`config.mk`:
```
export PLATFORM = asap7
export DESIGN_NAME = spi_slave_sync
export DESIGN_NICKNAME = d
export VERILOG_FILES = /design/src/rtl/spi_slave_sync.sv
export SDC_FILE = /design/constraint.sdc
export NUM_CORES = 1
export LEC_CHECK = 0
export BUFFER_PORTS_ARGS = -buffer_cell BUFx3_ASAP7_75t_R
export CAP_MARGIN = 10
export CORE_MARGIN = 1.5
export CORE_UTILIZATION = 62
export CORNER = TC
export DETAILED_ROUTE_END_ITERATION = 8
export PLACE_DENSITY = 0.85
export SLEW_MARGIN = 15
export SYNTH_ARGS = -nofsm -noshare
export SYNTH_HDL_FRONTEND = slang
export SYNTH_SLANG_ARGS = --single-unit
```
`constraint.sdc`:
```
# times in ps, capacitances in fF
create_clock -name clk -period 730 [get_ports clk]
set_input_delay 219 -clock clk [delete_from_list [all_inputs] [get_ports clk]]
set_output_delay 219 -clock clk [all_outputs]
set_load 0.5 [all_outputs]
```
`src/rtl/spi_slave_sync.sv`:
```
// SPI slave oversampled on the system clock; all four CPOL/CPHA modes.
// Define SPI_SLAVE_SYNC_MISO_HIZ_EN to float miso while idle.
module spi_slave_sync #(
   parameter int DATA_WIDTH = 8
) (
   input  logic                  clk,
   input  logic                  rst,
   input  logic                  sclk,
   input  logic                  ss,
   input  logic                  mosi,
   output logic                  miso,
   input  logic                  cpol,
   input  logic                  cpha,
   input  logic [DATA_WIDTH-1:0] tx_data,
   output logic [DATA_WIDTH-1:0] rx_data,
   output logic                  rx_valid,
   output logic                  busy
);

   localparam int CW = (DATA_WIDTH > 1) ? $clog2(DATA_WIDTH) : 1;

   typedef enum logic {
      IDLE,
      ACTIVE
   } state_t;

   state_t state;
   state_t state_nx;

   logic [2:0] sclk_sr;
   logic [2:0] ss_sr;
   logic [1:0] mosi_sr;

   logic sync_ok;
   logic ss_armed;
   logic cpol_q;
   logic cpha_q;
   logic miso_q;
   logic skip_shift;
   logic drv_first;

   logic [CW-1:0]         bit_cnt;
   logic [DATA_WIDTH-1:0] tx_shift;
   logic [DATA_WIDTH-1:0] rx_shift;
   logic [DATA_WIDTH-1:0] rx_next;

   logic sclk_rise;
   logic sclk_fall;
   logic lead;
   logic trail;
   logic ss_fall;
   logic ss_rise;
   logic start;
   logic do_sample;
   logic do_drive;
   logic last;

   always_ff @(posedge clk) begin
      if (rst) begin
         sclk_sr <= 3'b000;
         ss_sr   <= 3'b111;
         mosi_sr <= 2'b00;
      end else begin
         sclk_sr <= {sclk_sr[1:0], sclk};
         ss_sr   <= {ss_sr[1:0], ss};
         mosi_sr <= {mosi_sr[0], mosi};
      end
   end

   // A frame may only start after ss has been seen high since reset,
   // so ss held low across reset cannot fake a falling edge.
   always_ff @(posedge clk) begin
      if (rst) begin
         sync_ok  <= 1'b0;
         ss_armed <= 1'b0;
      end else begin
         sync_ok <= 1'b1;
         if (sync_ok && ss_sr[0])
            ss_armed <= 1'b1;
      end
   end

   assign sclk_rise = sclk_sr[1] & ~sclk_sr[2];
   assign sclk_fall = ~sclk_sr[1] & sclk_sr[2];
   assign lead      = cpol_q ? sclk_fall : sclk_rise;
   assign trail     = cpol_q ? sclk_rise : sclk_fall;
   assign ss_fall   = ss_armed & ~ss_sr[1] & ss_sr[2];
   assign ss_rise   = ss_sr[1] & ~ss_sr[2];

   assign start     = (state == IDLE) & ss_fall;
   assign do_sample = (state == ACTIVE) & ~ss_rise
                    & (cpha_q ? trail : lead);
   assign do_drive  = (state == ACTIVE) & ~ss_rise
                    & (cpha_q ? lead : trail);
   assign last      = (bit_cnt == CW'(DATA_WIDTH - 1));
   assign rx_next   = {rx_shift[DATA_WIDTH-2:0], mosi_sr[1]};

   always_ff @(posedge clk) begin
      if (rst)
         state <= IDLE;
      else
         state <= state_nx;
   end

   always_comb begin
      state_nx = state;
      unique case (state)
         IDLE:   if (ss_fall) state_nx = ACTIVE;
         ACTIVE: if (ss_rise) state_nx = IDLE;
         default: state_nx = IDLE;
      endcase
   end

   always_ff @(posedge clk) begin
      if (rst) begin
         cpol_q     <= 1'b0;
         cpha_q     <= 1'b0;
         tx_shift   <= '0;
         rx_shift   <= '0;
         rx_data    <= '0;
         rx_valid   <= 1'b0;
         bit_cnt    <= '0;
         miso_q     <= 1'b0;
         skip_shift <= 1'b0;
         drv_first  <= 1'b0;
      end else begin
         rx_valid <= 1'b0;
         if (start) begin
            cpol_q     <= cpol;
            cpha_q     <= cpha;
            tx_shift   <= tx_data;
            rx_shift   <= '0;
            bit_cnt    <= '0;
            miso_q     <= tx_data[DATA_WIDTH-1];
            skip_shift <= 1'b0;
            drv_first  <= 1'b1;
         end else if (do_sample) begin
            if (last) begin
               rx_data  <= rx_next;
               rx_valid <= 1'b1;
               rx_shift <= '0;
               bit_cnt  <= '0;
               tx_shift <= tx_data;
               if (cpha_q) begin
                  drv_first <= 1'b1;
               end else begin
                  miso_q     <= tx_data[DATA_WIDTH-1];
                  skip_shift <= 1'b1;
               end
            end else begin
               rx_shift <= rx_next;
               bit_cnt  <= bit_cnt + 1'b1;
            end
         end else if (do_drive) begin
            if (cpha_q && drv_first) begin
               drv_first <= 1'b0;
               miso_q    <= tx_shift[DATA_WIDTH-1];
            end else if (!cpha_q && skip_shift) begin
               skip_shift <= 1'b0;
            end else begin
               tx_shift <= {tx_shift[DATA_WIDTH-2:0], 1'b0};
               miso_q   <= tx_shift[DATA_WIDTH-2];
            end
         end
      end
   end

   assign busy = (state == ACTIVE);

`ifdef SPI_SLAVE_SYNC_MISO_HIZ_EN
   assign miso = busy ? miso_q : 1'bz;
`else
   assign miso = busy ? miso_q : 1'b0;
`endif

endmodule

```
==> run metrics, run 1 <==
cell area after layout=33.1 µm²; worst setup path category=flip-flop to flip-flop; WL/cell=1.63 µm; Final nets=257; syn avg cell area=0.131 µm²; H-Tree Depth=2; Post-CTS Hold Buffers=0; CP Data Arrival Time=459 ps; peak fanout along the critical path=22; clk root buf=BUFx2; Slew Viols, Final=0; asr flop ratio synth=0; Clock transition at path regs=42 ps; Pleak=32.2 nW; Setup Viol. Count Final=0; R2R Setup Slk=319 ps; period utilization=0.563; Via Count=1960; Crit path required time=778 ps; M4 WL=46 µm; share of layout cells above drive strength 1=0.321; Num Clock Sinks=43; vias in the first global route=1748; hold_ws=44.5 ps; number of port buffers=25; IO Count=26; Least-Margin Pin Slew=180 ps; Slew HR=0.437; Resized Gates After CTS=0; skew final=6.20 ps; total power=0.144 mW; HPWL after DPL=342 µm; die height=9.83 µm; largest net degree at the start of global routing=25; maxcap violations=0; CTS tree=done; largest cells by area after synthesis=DFFHQNx1, OA211x2, AND3x1, NAND2x1, OR3x1; Synth Warn #=1; placed inst area=31.7 µm²; Clock Latency Late Sink=56 ps; fmax=2.43 GHz; Core Region=44.1 µm²; first-pass GRT wire length=792 µm; Post-Syn Nets=236; DR iter-0 viols=41; P&R area growth vs syn=14.4%; area leader, netlist=DFFHQNx1; FF+latch count, synth=43; Die Wd=9.83 µm; CTS Buf Count=5; Seq/Total Area, Yosys=0.433; drt pass-1 iters=3; Clock Tree Buf Depth=2; crit start category=flip-flop; Hold Vio Cnt, Final=0; Inserted Diodes=0; setup TNS=0 ps; Hold WC Path Type=flip-flop to flip-flop; Starting Density=0.657; post-layout min period=411 ps; # rows=24; Synth Instances=221; Cell Pwr Density=4340 nW/µm²; DRC violations left=0; Routed Antenna Nets=0; Worst VDD drop=0.00129 V; Post-Route WL=473 µm; cell with the most instances after synthesis=DFFHQNx1; Post-synth top cells=DFFHQNx1, INVx1, OA211x2; DIE AREA=96.7 µm²; Tot GR Track Use=0.0615; GP Congestion=0.507; Synth cell types=24; top_reg_cell synth=DFFHQNx1; crit end category=flip-flop; DRT M2 WL=191 µm; RSZ-0062 raised after global routing=false; setup bufs post-CTS=0; DR vias/cell=6.74; Synth top area share=0.433; M3 wire length=219 µm; grt total ovfl=0; post-synthesis instance area=29.0 µm²; status=complete, no violations
## worst max-delay path, cell delays in order (launching register included)
cell and delay (ps):
DFFHQNx1 97, XOR2x2 48, OR3x1 41, AO21x1 81, NAND2x1 64, AO221x1 41
OA211x2 26
## power breakdown
group          internal, mW  switching [mW]  total [mW]
combinational       0.00445         0.00430     0.00877
clock                0.0398          0.0238      0.0635
sequential           0.0704         0.00111      0.0715
total                 0.115          0.0292       0.144
## cell type report
class,count,area [µm²]
sequential,43,12.5
timing repair buffer,25,2.19
inverter,29,1.27
tap,48,1.40
fill,248,11.0
multi-input combinational,138,14.3
clock buffer,8,1.44
## cells in the final DEF (no fill, tap or decap), types with 6 or more instances in the layout
| master | count |
|---|---|
| AND2x2 | 10 |
| AND3x1 | 15 |
| AO21x1 | 11 |
| AOI211x1 | 7 |
| BUFx3 | 25 |
| DFFHQNx1 | 43 |
| INVx1 | 29 |
| NAND2x1 | 15 |
| NOR2x1 | 11 |
| OA211x2 | 18 |
| OA21x2 | 8 |
| OR2x2 | 6 |
| OR3x1 | 15 |
## per-layer routing
metal,share of wire,track usage
M2,0.40,0.145
M3,0.46,0.111
M4,0.097,0.0256
M5,0.034,0.0197
M6,0,0
M7,0,0
## worst paths after layout
path,from,to,depth (start not counted)
max,cpha_q$_SDFFE_PP0P_,miso_q$_SDFFE_PP0P_,6
min,ss_sr[0]$_SDFF_PP1_,ss_sr[1]$_SDFF_PP1_,1
max reg2reg,cpha_q$_SDFFE_PP0P_,miso_q$_SDFFE_PP0P_,6
min reg2reg,ss_sr[0]$_SDFF_PP1_,ss_sr[1]$_SDFF_PP1_,1
## sequential cells by signal, indices dropped and copies added (netlist names)
name	count
rx_valid	1
ss_sr	3
ss_armed	1
drv_first	1
bit_cnt	3
cpha_q	1
skip_shift	1
cpol_q	1
mosi_sr	2
tx_shift	8
sclk_sr	3
busy	1
rx_shift	7
sync_ok	1
rx_data	8
miso_q	1
## cells by family after synthesis
logic type                count (synthesis)  synth area share
buffers and inverters                    40            0.0740
xor gates and xnor gates                  3            0.0171
and+or+nand+nor                          77             0.237
DFF                                      43             0.433
AOI/OAI and AO/OA                        58             0.239
## stage by stage
step / utilization / setup WS, ps / std cells
3_5_place_dp: 0.718 / 296 / 283
4_1_cts: 0.751 / 325 / 291
3_3_place_gp: 0.718 / 298 / 283
6_report: 0.751 / 319 / 291
5_1_grt: 0.751 / 303 / 291
2_1_floorplan: - / 359 / 221
Note: power is estimated with default switching activity, not from simulation.
==> run 2, diff against run 1 <==
CORE_UTILIZATION = 52   (was 62)
PLACE_DENSITY = 0.77   (was 0.85)
clock period = 340 ps   (was 730 ps; I/O delays follow)
==> run 2 against run 1 <==
First-iteration DRC count fell by 9.8%; register-to-register slack lost 300 ps; die area is 13% higher; sequential share of layout area is 0.53 points lower; highest routed layer unchanged; utilization shrank 13 points; critical path depth is the same; hold slack better by 0.42 ps; wire length is 1.5% higher; global-route usage shrank 0.71 points; sequential cell count is the same; clock power grew 64%; cell area grew 1.4%.
==> run metrics, run 2 (same netlist as run 1, synthesis figures left out) <==
status=complete, no violations; peak fanout along the critical path=8; Die Wd=10.5 µm; setup TNS=0 ps; WL/cell=1.57 µm; Worst VDD drop=0.00213 V; skew final=5.46 ps; M3 wire length=234 µm; critical path's slowest cell=DFFHQNx1; biggest regs=rx_data: 8 flops, tx_shift: 8 flops, rx_shift: 7 flops; cell-internal power=0.216 mW; worst setup path category=flip-flop to flip-flop; Hold Vio Cnt, Final=0; maxcap violations=0; Post-Route WL=480 µm; grt total ovfl=0; number of port buffers=25; H-Tree Depth=2; drt pass-1 iters=2; Num Clock Sinks=43; Slew Viols, Final=0; vias in the first global route=1823; Core Region=53.9 µm²; HPWL after DPL=361 µm; M2 Usage GRT=0.118; P&R area growth vs syn=16.0%; Clock Tree Buf Depth=2; commonest non-fill, non-tap cell in the layout=DFFHQNx1; cell area after layout=33.6 µm²; # rows=27; Hold WC Path Type=flip-flop to flip-flop; DR vias/cell=6.38; CP cell instances=XOR2x2 > OR3x1 > AO211x2 > OA211x2 > AOI21x1 > AOI211x1; CTS Buf Count=5; Cell Pwr Density=8250 nW/µm²; Comb pwr share=0.072; Routed Antenna Nets=0; crit start category=flip-flop; setup bufs post-CTS=0; clk root buf=BUFx2; RSZ-0062 raised after global routing=false; share of layout cells above drive strength 1=0.343; Clock transition at path regs=40 ps; IO Count=26; Starting Density=0.537; Flop pwr share=0.553; Least-Margin Pin Slew=76.4 ps; Via Count=1946; most frequent cells in the layout=DFFHQNx1, BUFx3, INVx1; Clock Latency Late Sink=55 ps; post-layout min period=318 ps; Setup Viol. Count Final=0; largest net degree at the start of global routing=21; placed inst area=32.5 µm²; Post-CTS Hold Buffers=0; M4 WL=45 µm; CTS tree=done; Crit path required time=392 ps; period utilization=0.935; Resized Gates After CTS=0; Inserted Diodes=0; GP Congestion=0.511; crit end category=flip-flop; DIE AREA=109 µm²; hold_ws=44.9 ps; DR iter-0 viols=37; Final nets=265; CP Data Arrival Time=370 ps; GR M4 Demand/Resource=0.0252; M3 Usage GRT=0.104; Most Crowded Layer GR=M2; Net Sw Frac=0.220; Clock power frac=0.375; Tot GR Track Use=0.0544; net switching power=0.0610 mW; DRT M2 WL=185 µm; CP peak stage delay=76 ps; Slew HR=0.761; Pleak=33.0 nW; fmax=3.14 GHz; die height=10.5 µm; DRC violations left=0; first-pass GRT wire length=786 µm
==> run 2: cell count changes in the layout (fill, tap and decap cells not counted) <==
cell and delta:
BUFx3 +8, BUFx4f +2, BUFx10 -1, BUFx24 -1
==> run 2: path summary, 6_finish.rpt <==
kind              depth (start not counted)             startpoint  slack [ps]                        to
setup / recovery                          6    cpol_q$_SDFFE_PP0P_          22  tx_shift[1]$_SDFFE_PP0P_
hold / removal                            1  mosi_sr[0]$_SDFF_PP0_          45     mosi_sr[1]$_SDFF_PP0_
setup reg to reg                          6    cpol_q$_SDFFE_PP0P_          22  tx_shift[1]$_SDFFE_PP0P_
hold reg to reg                           1  mosi_sr[0]$_SDFF_PP0_          45     mosi_sr[1]$_SDFF_PP0_
==> run 2: through the flow <==
stage                     total power [mW]  worst slack [ps]  std cells   util
after floorplan                      0.174              31.8        221      -
after global placement               0.180              32.4        297  0.603
after detailed placement             0.180              28.3        297  0.603
after CTS                            0.278              21.5        305  0.623
after global routing                 0.283              16.2        305  0.623
final                                0.277              22.0        305  0.623
==> run 2: area by class of cell <==
cell class	count	area (µm²)
fill	289	20.4
multi-input combinational	138	14.3
sequential	43	12.5
timing repair buffer	33	2.89
tap	54	1.57
inverter	29	1.27
clock buffer	8	1.04
==> run 2: power by group through the flow <==
stage | sequential [mW] | combinational [mW] | clock (mW)
finish | 0.153 | 0.0198 | 0.104
global route | 0.153 | 0.0208 | 0.109
global placement | 0.160 | 0.0196 | 0
CTS | 0.153 | 0.0199 | 0.105
detailed placement | 0.160 | 0.0199 | 0
floorplan | 0.160 | 0.0147 | 0
==> run 2: layer usage <==
metal	share of wire	vias to the layer above
M7	0	-
M4	0.094	18
M1	-	808
M6	0	0
M3	0.49	91
M5	0.031	0
M2	0.39	1029
==> run 2: critical path: cells and delay by family (launching register included) <==
family,cells,cell delay [ps]
AND/OR/NAND/NOR,1,40
flip-flops,1,76
XOR/XNOR,1,36
AO/OA/AOI/OAI,4,159
==> run 3, diff against run 2 <==
ABC_AREA = 1   (was unset)
CORE_UTILIZATION = 53   (was 52)
PLACE_DENSITY = 0.78   (was 0.77)
TNS_END_PERCENT = 1   (was unset)
==> run 3 against run 2 <==
Wire length unchanged; largest cell class unchanged; fmax increased by 1.9%; sequential power hardly changed.
==> run metrics, run 3 <==
status=complete, no violations; IO Count=26; Hold Vio Cnt, Final=0; Clock Latency Late Sink=56 ps; Routed Antenna Nets=0; critical path's most frequent cell=NAND2x1; Resized Gates After CTS=0; Num Clock Sinks=43; worst setup path category=flip-flop to flip-flop; Inserted Diodes=0; Slew Viols, Final=0; fmax=3.20 GHz; dpl ws=31.9 ps; XOR/XNOR Fraction of Synth Area=0; peak fanout along the critical path=15; Seq/Total Area, Yosys=0.403; CTS tree=done; Post-Route WL=480 µm; Synth Instances=247; share of layout cells above drive strength 1=0.310; crit start category=flip-flop; clk root buf=BUFx2; # rows=27; P&R area growth vs syn=13.3%; Core Region=55.5 µm²; Die Wd=10.7 µm; critical path's slowest cell=DFFHQNx1; reg2reg end=tx_shift[2]$_SDFFE_PP0P_; CP Data Arrival Time=356 ps; DRT M2 WL=202 µm; Pleak=33.8 nW; reg-to-reg startpoint=sclk_sr[1]$_SDFF_PP0_; Synth cell types=25; crit end category=flip-flop; post-synthesis instance area=31.1 µm²; grt total ovfl=0; Top delay family on crit path=simple AND/OR/NAND/NOR gates; die height=10.7 µm; Hold Path Stages=1; GP Congestion=0.549; reg2reg path depth=9; total power=0.262 mW; post-synthesis adder-cell area fraction=0; cell area after layout=35.3 µm²; Hold WC Path Type=flip-flop to flip-flop; skew final=5.32 ps; syn avg cell area=0.126 µm²; CP Depth=9; WHS Endpoint=mosi_sr[1]$_SDFF_PP0_; M4 WL=40 µm; Clock Tree Buf Depth=2; period utilization=0.918; Compound-Gate Fraction of Synth Area=0.228; Final nets=291; commonest non-fill, non-tap cell in the layout=DFFHQNx1; Synth top area share=0.403; hold path start=mosi_sr[0]$_SDFF_PP0_; H-Tree Depth=2; largest family of logic cells by synthesized area=simple AND/OR/NAND/NOR gates; WL/cell=1.45 µm; number of port buffers=25; Post-CTS Hold Buffers=0; CP peak stage delay=79 ps; M3 wire length=218 µm; RSZ-0062 raised after global routing=false; area occupied by multi-input gates=15.7 µm²; cell with the most instances after synthesis=DFFHQNx1; CP bufs+invs=1; Setup Viol. Count Final=0; Worst VDD drop=0.00192 V; largest net degree at the start of global routing=16; largest cells by area after synthesis=DFFHQNx1, NAND2x1, OAI21x1, OA21x2, INVx1; DR iter-0 viols=62; Tot GR Track Use=0.0551; maxcap violations=0; setup TNS=0 ps; CTS Buf Count=5; register area=12.5 µm²; Least-Margin Pin Slew=128 ps; Starting Density=0.561; post-layout min period=312 ps; Crit path required time=384 ps; asr flop ratio synth=0; placed inst area=34.6 µm²; vias in the first global route=1861; HPWL after DPL=374 µm; most frequent cells in the layout=DFFHQNx1, INVx1, NAND2x1; FILL cells=321; FF+latch count, synth=43; R2R Setup Slk=28 ps; DRC violations left=0; biggest regs=rx_data: 8 flops, tx_shift: 8 flops, rx_shift: 7 flops; Post-synth top cells=DFFHQNx1, INVx1, NAND2x1, OAI21x1, OA21x2; Clock transition at path regs=42 ps; CP cell instances=INVx2 > OAI21x1 > NAND2x1 > AOI21x1 > NAND3x1 > NAND2x1 > NAND2x2 > AND2x2 > NOR2x2; Synth Warn #=1; fin worst setup slack=28.0 ps; Slew HR=0.601; area leader, netlist=DFFHQNx1; Post-Syn Nets=262; DR vias/cell=6.05; Cell Pwr Density=7420 nW/µm²; simple-gate share of the synthesized area=0.278; drt pass-1 iters=4; top_reg_cell synth=DFFHQNx1; setup bufs post-CTS=0; first-pass GRT wire length=810 µm; Via Count=2001; DIE AREA=114 µm²
## run 3: layout make-up
type                            instances  share of cell area
Sequential cell                        43               0.355
Timing Repair Buffer                   33              0.0818
Inverter                               40              0.0516
Multi-Input combinational cell        153               0.446
Tap cell                               54              0.0446
Clock buffer                            6              0.0161
Clock inverter                          2             0.00496
## run 3: worst max path at each step
stage	end	slack [ps]	from
2_1_floorplan	tx_shift[1]$_SDFFE_PP0P_	30	cpol_q$_SDFFE_PP0P_
3_3_place_gp	tx_shift[2]$_SDFFE_PP0P_	37	sclk_sr[1]$_SDFF_PP0_
3_5_place_dp	tx_shift[1]$_SDFFE_PP0P_	32	sclk_sr[1]$_SDFF_PP0_
4_1_cts	tx_shift[2]$_SDFFE_PP0P_	28	sclk_sr[1]$_SDFF_PP0_
5_1_grt	tx_shift[5]$_SDFFE_PP0P_	16	sclk_sr[1]$_SDFF_PP0_
6_report	tx_shift[2]$_SDFFE_PP0P_	28	sclk_sr[1]$_SDFF_PP0_
## run 3: worst reg2reg max path, delay by kind of cell, from the launching register on
family,cells,stage delay [ps]
compound gates,2,51
buf+inv,1,16
flops,1,79
simple gates,6,153
## run 3: metrics by stage
step | hold WS, ps | util | cells
after global routing | 48.8 | 0.636 | 331
after global placement | 45.8 | 0.623 | 323
after CTS | 44.4 | 0.636 | 331
after floorplan | 45.1 | - | 247
after detailed placement | 46.0 | 0.623 | 323
final | 44.1 | 0.636 | 331
## run 3: cell families after synthesis
kind of cell | Yosys count
buf+inv | 51
simple gates | 87
flops | 43
compound gates | 66
## run 3: power breakdown
part | switching, mW | internal [mW] | total, mW
clock network | 0.0520 | 0.0305 | 0.0825
logic | 0.0140 | 0.0118 | 0.0258
registers | 0.00223 | 0.151 | 0.154
total | 0.0682 | 0.194 | 0.262
## run 3: per-layer routing
metal | up-vias | track usage | part of all wire
M7 | - | 0 | 0
M6 | 0 | 0 | 0
M5 | 0 | 0.0196 | 0.040
M4 | 19 | 0.0222 | 0.083
M3 | 83 | 0.103 | 0.45
M2 | 1066 | 0.125 | 0.42
M1 | 833 | - | -
